===== src/rtl/spiker_result_fifo.sv =====
// spiker_result_fifo: decimating capture queue from the spiking core output to the result registers
//
// Ports:
//   clk_i, rst_ni     clock and asynchronous active-low reset
//   clear_i           synchronous flush of queue, decimation counter, overflow and timestamp counter
//   data_i, sample_i  spike vector and its one-cycle sample strobe
//   ready_i           core ready status, mirrored on status_ready_o
//   decim_i           store one of every decim_i+1 samples
//   irq_thresh_i      level interrupt threshold, 0 disables the interrupt
//   pop_i             consumes the head entry
//   writer_ready_o    queue not full
//   result_o          zero-padded head entry, all zeros when empty
//   valid_o, level_o  queue not empty, number of queued entries
//   overflow_o        sticky: a store was dropped because the queue was full
//   sample_event_o    one-cycle pulse after each successful store
//   irq_o             level interrupt
//   timestamp_o       capture cycle of the head entry
//
// Optional feature: define SPIKER_RESULT_TIMESTAMP_EN to keep a capture cycle stamp per entry;
// without it timestamp_o is tied to 0.
module spiker_result_fifo #(
  parameter int WIDTH      = 32,
  parameter int DATA_WIDTH = 800,
  parameter int N_REG      = 25,
  parameter int DEPTH      = 4,
  parameter int CNT_W      = 8
) (
  input  logic                        clk_i,
  input  logic                        rst_ni,
  input  logic                        clear_i,
  input  logic [DATA_WIDTH-1:0]       data_i,
  input  logic                        sample_i,
  input  logic                        ready_i,
  input  logic [CNT_W-1:0]            decim_i,
  input  logic [CNT_W-1:0]            irq_thresh_i,
  input  logic                        pop_i,
  output logic                        writer_ready_o,
  output logic                        status_ready_o,
  output logic [N_REG*WIDTH-1:0]      result_o,
  output logic                        valid_o,
  output logic [$clog2(DEPTH):0]      level_o,
  output logic                        overflow_o,
  output logic                        sample_event_o,
  output logic                        irq_o,
  output logic [31:0]                 timestamp_o
);
  localparam int AW = $clog2(DEPTH);
  localparam int LW = AW + 1;
  logic [LW-1:0]         wr_ptr, rd_ptr;
  logic [CNT_W-1:0]      dec_cnt;
  logic [DATA_WIDTH-1:0] mem [DEPTH];
  logic                  full, empty, store_try, do_pop, do_store;
  // pointers carry a wrap bit: equal means empty, differing only in the MSB means full
  assign empty     = wr_ptr == rd_ptr;
  assign full      = (wr_ptr ^ rd_ptr) == {1'b1, {AW{1'b0}}};
  // >= rather than == so a decim_i lowered below the running count fires on the next sample
  assign store_try = sample_i && (dec_cnt >= decim_i);
  assign do_pop    = !clear_i && pop_i && !empty;
  // a pop in the same cycle frees the slot the store needs
  assign do_store  = !clear_i && store_try && (!full || do_pop);
  assign writer_ready_o = !full;
  assign status_ready_o = ready_i;
  assign valid_o        = !empty;
  assign level_o        = wr_ptr - rd_ptr;
  assign irq_o          = (irq_thresh_i != '0) && (32'(level_o) >= 32'(irq_thresh_i));
  always_ff @(posedge clk_i or negedge rst_ni) begin
    if (!rst_ni) begin
      wr_ptr         <= '0;
      rd_ptr         <= '0;
      dec_cnt        <= '0;
      overflow_o     <= 1'b0;
      sample_event_o <= 1'b0;
    end else if (clear_i) begin
      wr_ptr         <= '0;
      rd_ptr         <= '0;
      dec_cnt        <= '0;
      overflow_o     <= 1'b0;
      sample_event_o <= 1'b0;
    end else begin
      if (sample_i) dec_cnt <= store_try ? '0 : dec_cnt + CNT_W'(1);
      if (do_store) wr_ptr <= wr_ptr + LW'(1);
      if (do_pop) rd_ptr <= rd_ptr + LW'(1);
      if (store_try && !do_store) overflow_o <= 1'b1;
      sample_event_o <= do_store;
    end
  end
  // storage has no reset: contents are only visible through valid pointers
  always_ff @(posedge clk_i) begin
    if (do_store) mem[wr_ptr[AW-1:0]] <= data_i;
  end
  always_comb begin
    result_o = '0;
    if (!empty) result_o[DATA_WIDTH-1:0] = mem[rd_ptr[AW-1:0]];
  end
`ifdef SPIKER_RESULT_TIMESTAMP_EN
  logic [31:0] ts_cnt;
  logic [31:0] ts_mem [DEPTH];
  always_ff @(posedge clk_i or negedge rst_ni) begin
    if (!rst_ni) ts_cnt <= '0;
    else ts_cnt <= clear_i ? '0 : ts_cnt + 32'd1;
  end
  always_ff @(posedge clk_i) begin
    if (do_store) ts_mem[wr_ptr[AW-1:0]] <= ts_cnt;
  end
  assign timestamp_o = empty ? '0 : ts_mem[rd_ptr[AW-1:0]];
`else
  assign timestamp_o = '0;
`endif
endmodule

===== config.mk =====
export PLATFORM = ihp-sg13g2
export DESIGN_NAME = spiker_result_fifo
export DESIGN_NICKNAME = d
export VERILOG_FILES = /design/src/rtl/spiker_result_fifo.sv
export SDC_FILE = /design/constraint.sdc
export NUM_CORES = 2
export LEC_CHECK = 0
export ABC_AREA = 0
export BUFFER_PORTS_ARGS = -buffer_cell sg13g2_buf_4
export CORE_ASPECT_RATIO = 1.5
export CORE_UTILIZATION = 55
export DETAILED_ROUTE_END_ITERATION = 10
export PLACE_DENSITY = 0.74
export SYNTH_ARGS = -nofsm -noshare
export SYNTH_HDL_FRONTEND = slang
export SYNTH_SLANG_ARGS = --single-unit

===== constraint.sdc =====
create_clock -name clk_i -period 3.1 [get_ports clk_i]
set_input_delay 0.31 -clock clk_i [delete_from_list [all_inputs] [get_ports clk_i]]
set_output_delay 0.31 -clock clk_i [all_outputs]
set_load 0.005 [all_outputs]

==> impl_metrics.env <==
export IMPL_tap_cells=0
export IMPL_tritoncts="built"
export IMPL_htree_levels=6
export IMPL_die_height_um=902
export IMPL_drc_errors=0
export IMPL_dpl_instance_area_sq_um=310000
export IMPL_die_w_um=613
export IMPL_tightest_slew_ps=457
export IMPL_crit_path_end_kind="output port"
export IMPL_ys_ff_latch=3216
export IMPL_required_ps=2790
export IMPL_clock_latency_ps=470
export IMPL_layout_drive_gt1_share_pct=15.8
export IMPL_wl_metal3_um=285000
export IMPL_ys_warn_count=1
export IMPL_grt_pass1_vias=100000
export IMPL_portBuffers=1628
export IMPL_layout_min_cycle_time_ps=2750
export IMPL_stdcell_count=15400
export IMPL_cts_buffers=475
export IMPL_cts_sinks=3216
export IMPL_antenna_found_initial=83
export IMPL_drt_wl_total_um=612000
export IMPL_reg2regPathDepth=12
export IMPL_synth_distinct_cells=34
export IMPL_syn2layout_area_growth_pct=26.1
export IMPL_root_buffer="buf_16"
export IMPL_syn_area_sq_um=276000
export IMPL_metal2_length_um=316000
export IMPL_cp_arrival_ps=2440
export IMPL_grt_max_degree=9
export IMPL_crit_type="reg -> out"
export IMPL_ios=1663
export IMPL_fin_skew_ps=15.3
export IMPL_routed_wl_metal4_um=8880
export IMPL_slew_headroom_pct=81.8
export IMPL_finalCritPeriodShare_pct=88.8
export IMPL_path_clk_slew_ps=30
export IMPL_worstSetupStartpoint="rd_ptr[0]"
export IMPL_dieArea_sq_um=553000
export IMPL_fin_nets=16200
export IMPL_via_per_inst=5.83
export IMPL_finalSetupViolCount=0
export IMPL_ys_seq_area_share_pct=57.2
export IMPL_utilization_pct=69.8
export IMPL_slew_viol_final=0
export IMPL_cap_viol_max_count=0
export IMPL_grt_overflow=0
export IMPL_syn_area_per_cell_sq_um=28.6
export IMPL_fp_coreArea_sq_um=498000
export IMPL_status="complete, but fails checks"
export IMPL_drv_fanout=2
export IMPL_cp_start_kind="flip-flop"
export IMPL_violations="fanout limit"
export IMPL_grt_usage_pct=13.7
export IMPL_vias=89700
export IMPL_rows=228
export IMPL_rsz0062_at_grt="false"
export IMPL_place_inst=14100
export IMPL_power_leakage_nw=12400
export IMPL_start_util_pct=55.4
export IMPL_stdcell_area_sq_um=347000
export IMPL_first_pass_iters=5
export IMPL_r2r_end="mem[3][577]"
export IMPL_design_power_total_w=0.100
export IMPL_ant_nets=0
export IMPL_whs_path_depth=2
export IMPL_vdd_ir_drop_worst_mv=6.75
export IMPL_r2r_start="dec_cnt[2]"
export IMPL_cts_buffer_depth=4
export IMPL_reg2reg_slack_ps=610
export IMPL_grt_pass1_wl_um=876000
export IMPL_synthCells=9633
export IMPL_hold_violations=0
export IMPL_cp_max_fo=8
export IMPL_drt_wirelength_per_cell_um=39.7
export IMPL_power_density_nw_per_um2=289
export IMPL_hp_start="overflow_o"
export IMPL_crit_end="result_o[454]"
export IMPL_dpl_hpwl_um=488000
export IMPL_hp_class="reg -> reg"
export IMPL_drtIter0Drc=4563
export IMPL_fmax_ghz=0.363
export IMPL_place_gp_congestion=0.642
## critical path, stage by stage (launching register included)
cell	delay, ps
dfrbpq_2	270
buf_4	210
buf_1	240
buf_1	420
buf_2	320
mux4_1	330
and2_1	110
buf_4	70
## cell type report
type	count	area, sq um
Antenna cell	10	54.4
Multi-Input combinational cell	4898	96800
Fill cell	19700	150000
Timing Repair Buffer	3506	45700
Clock buffer	521	23600
Tie cell	3232	23500
Inverter	12	65.3
Sequential cell	3216	158000
## power breakdown
group / internal [W] / total [W] / switching (W)
logic: 0.00251 / 0.00431 / 0.00180
clock network: 0.0244 / 0.0370 / 0.0126
registers: 0.0584 / 0.0590 / 0.000616
## repair_timing
item | in CTS | in global routing
setup buffers | 0 | 5
gates resized for setup | 69 | 29
hold buffers | 805 | 0
endpoints found under the hold margin | 3216 | 0
endpoints found under the setup margin | 332 | 244
pin swaps | 1 | 1
## routing by layer
layer | vias to the layer above | share of wire (%) | global-route usage [%]
Metal5 | - | 0.29 | 0.0552
Metal2 | 42700 | 52 | 31.9
Metal4 | 162 | 1.5 | 0.340
Metal1 | 45800 | - | -
Metal3 | 1081 | 47 | 23.3
## cells in the mapped netlist, drive strengths merged
| library cell | instances | area (sq um) |
|---|---|---|
| a21oi | 8 | 72.6 |
| a221oi | 4 | 58.1 |
| a22oi | 1 | 10.8 |
| and2 | 801 | 7270 |
| and3 | 2 | 25.4 |
| buf | 1505 | 21100 |
| dfrbpq | 3216 | 158000 |
| inv | 12 | 65.3 |
| mux2 | 3200 | 58100 |
| mux4 | 800 | 30500 |
| nand2 | 11 | 83.5 |
| nand2b | 7 | 68.9 |
| nand3 | 2 | 18.1 |
| nand4 | 2 | 21.8 |
| nor2 | 18 | 138 |
| nor2b | 3 | 27.2 |
| nor3 | 4 | 36.3 |
| nor4 | 3 | 54.4 |
| o21ai | 9 | 81.6 |
| or2 | 3 | 27.2 |
| or3 | 2 | 25.4 |
| or4 | 2 | 29.0 |
| tiehi | 1 | 7.26 |
| tielo | 1 | 7.26 |
| xnor2 | 12 | 174 |
| xor2 | 4 | 58.1 |
## per-stage QoR
stage	hold slack, ps	worst slack (ps)	TNS (ps)
floorplan	278	1410	0
global placement	292	-99.0	-4840
detailed placement	297	-95.1	-1370
CTS	150	1.74	0
global route	146	8.28	0
finish	309	346	0
## registers in the layout (all words and copies together) (netlist names)
register	cells
sample_event_o	1
wr_ptr	3
overflow_o	1
rd_ptr	3
dec_cnt	8
mem	3200
## cells in the final DEF, fill, tap and decap left out, types with 4 or more instances in the layout
| master | n |
|---|---|
| and2_1 | 801 |
| dlygate4sd3_1 | 805 |
| nand2b_1 | 6 |
| nand2_1 | 10 |
| xnor2_1 | 12 |
| buf_4 | 1666 |
| nor2_1 | 16 |
| mux4_1 | 800 |
| tiehi | 3200 |
| nor3_1 | 4 |
| inv_1 | 12 |
| buf_8 | 29 |
| antennanp | 10 |
| buf_16 | 523 |
| mux2_1 | 3200 |
| buf_2 | 198 |
| a221oi_1 | 4 |
| a21oi_1 | 8 |
| buf_1 | 806 |
| dfrbpq_1 | 3214 |
| tielo | 32 |
| o21ai_1 | 9 |
| xor2_1 | 4 |
## how the worst min path moves through the flow
stage / endpoint / slack [ps]
global placement: overflow_o / 290
global route: sample_event_o / 150
detailed placement: overflow_o / 300
finish: overflow_o / 310
floorplan: overflow_o / 280
CTS: sample_event_o / 150
## cell families after synthesis
family	share of synthesized area, %
buf+inv	7.68
other cells	0.00527
compound gates	0.0810
mux	32.1
flops	57.2
xor+xnor	0.0843
simple gates	2.84
Power figures use the tool's default switching activity.
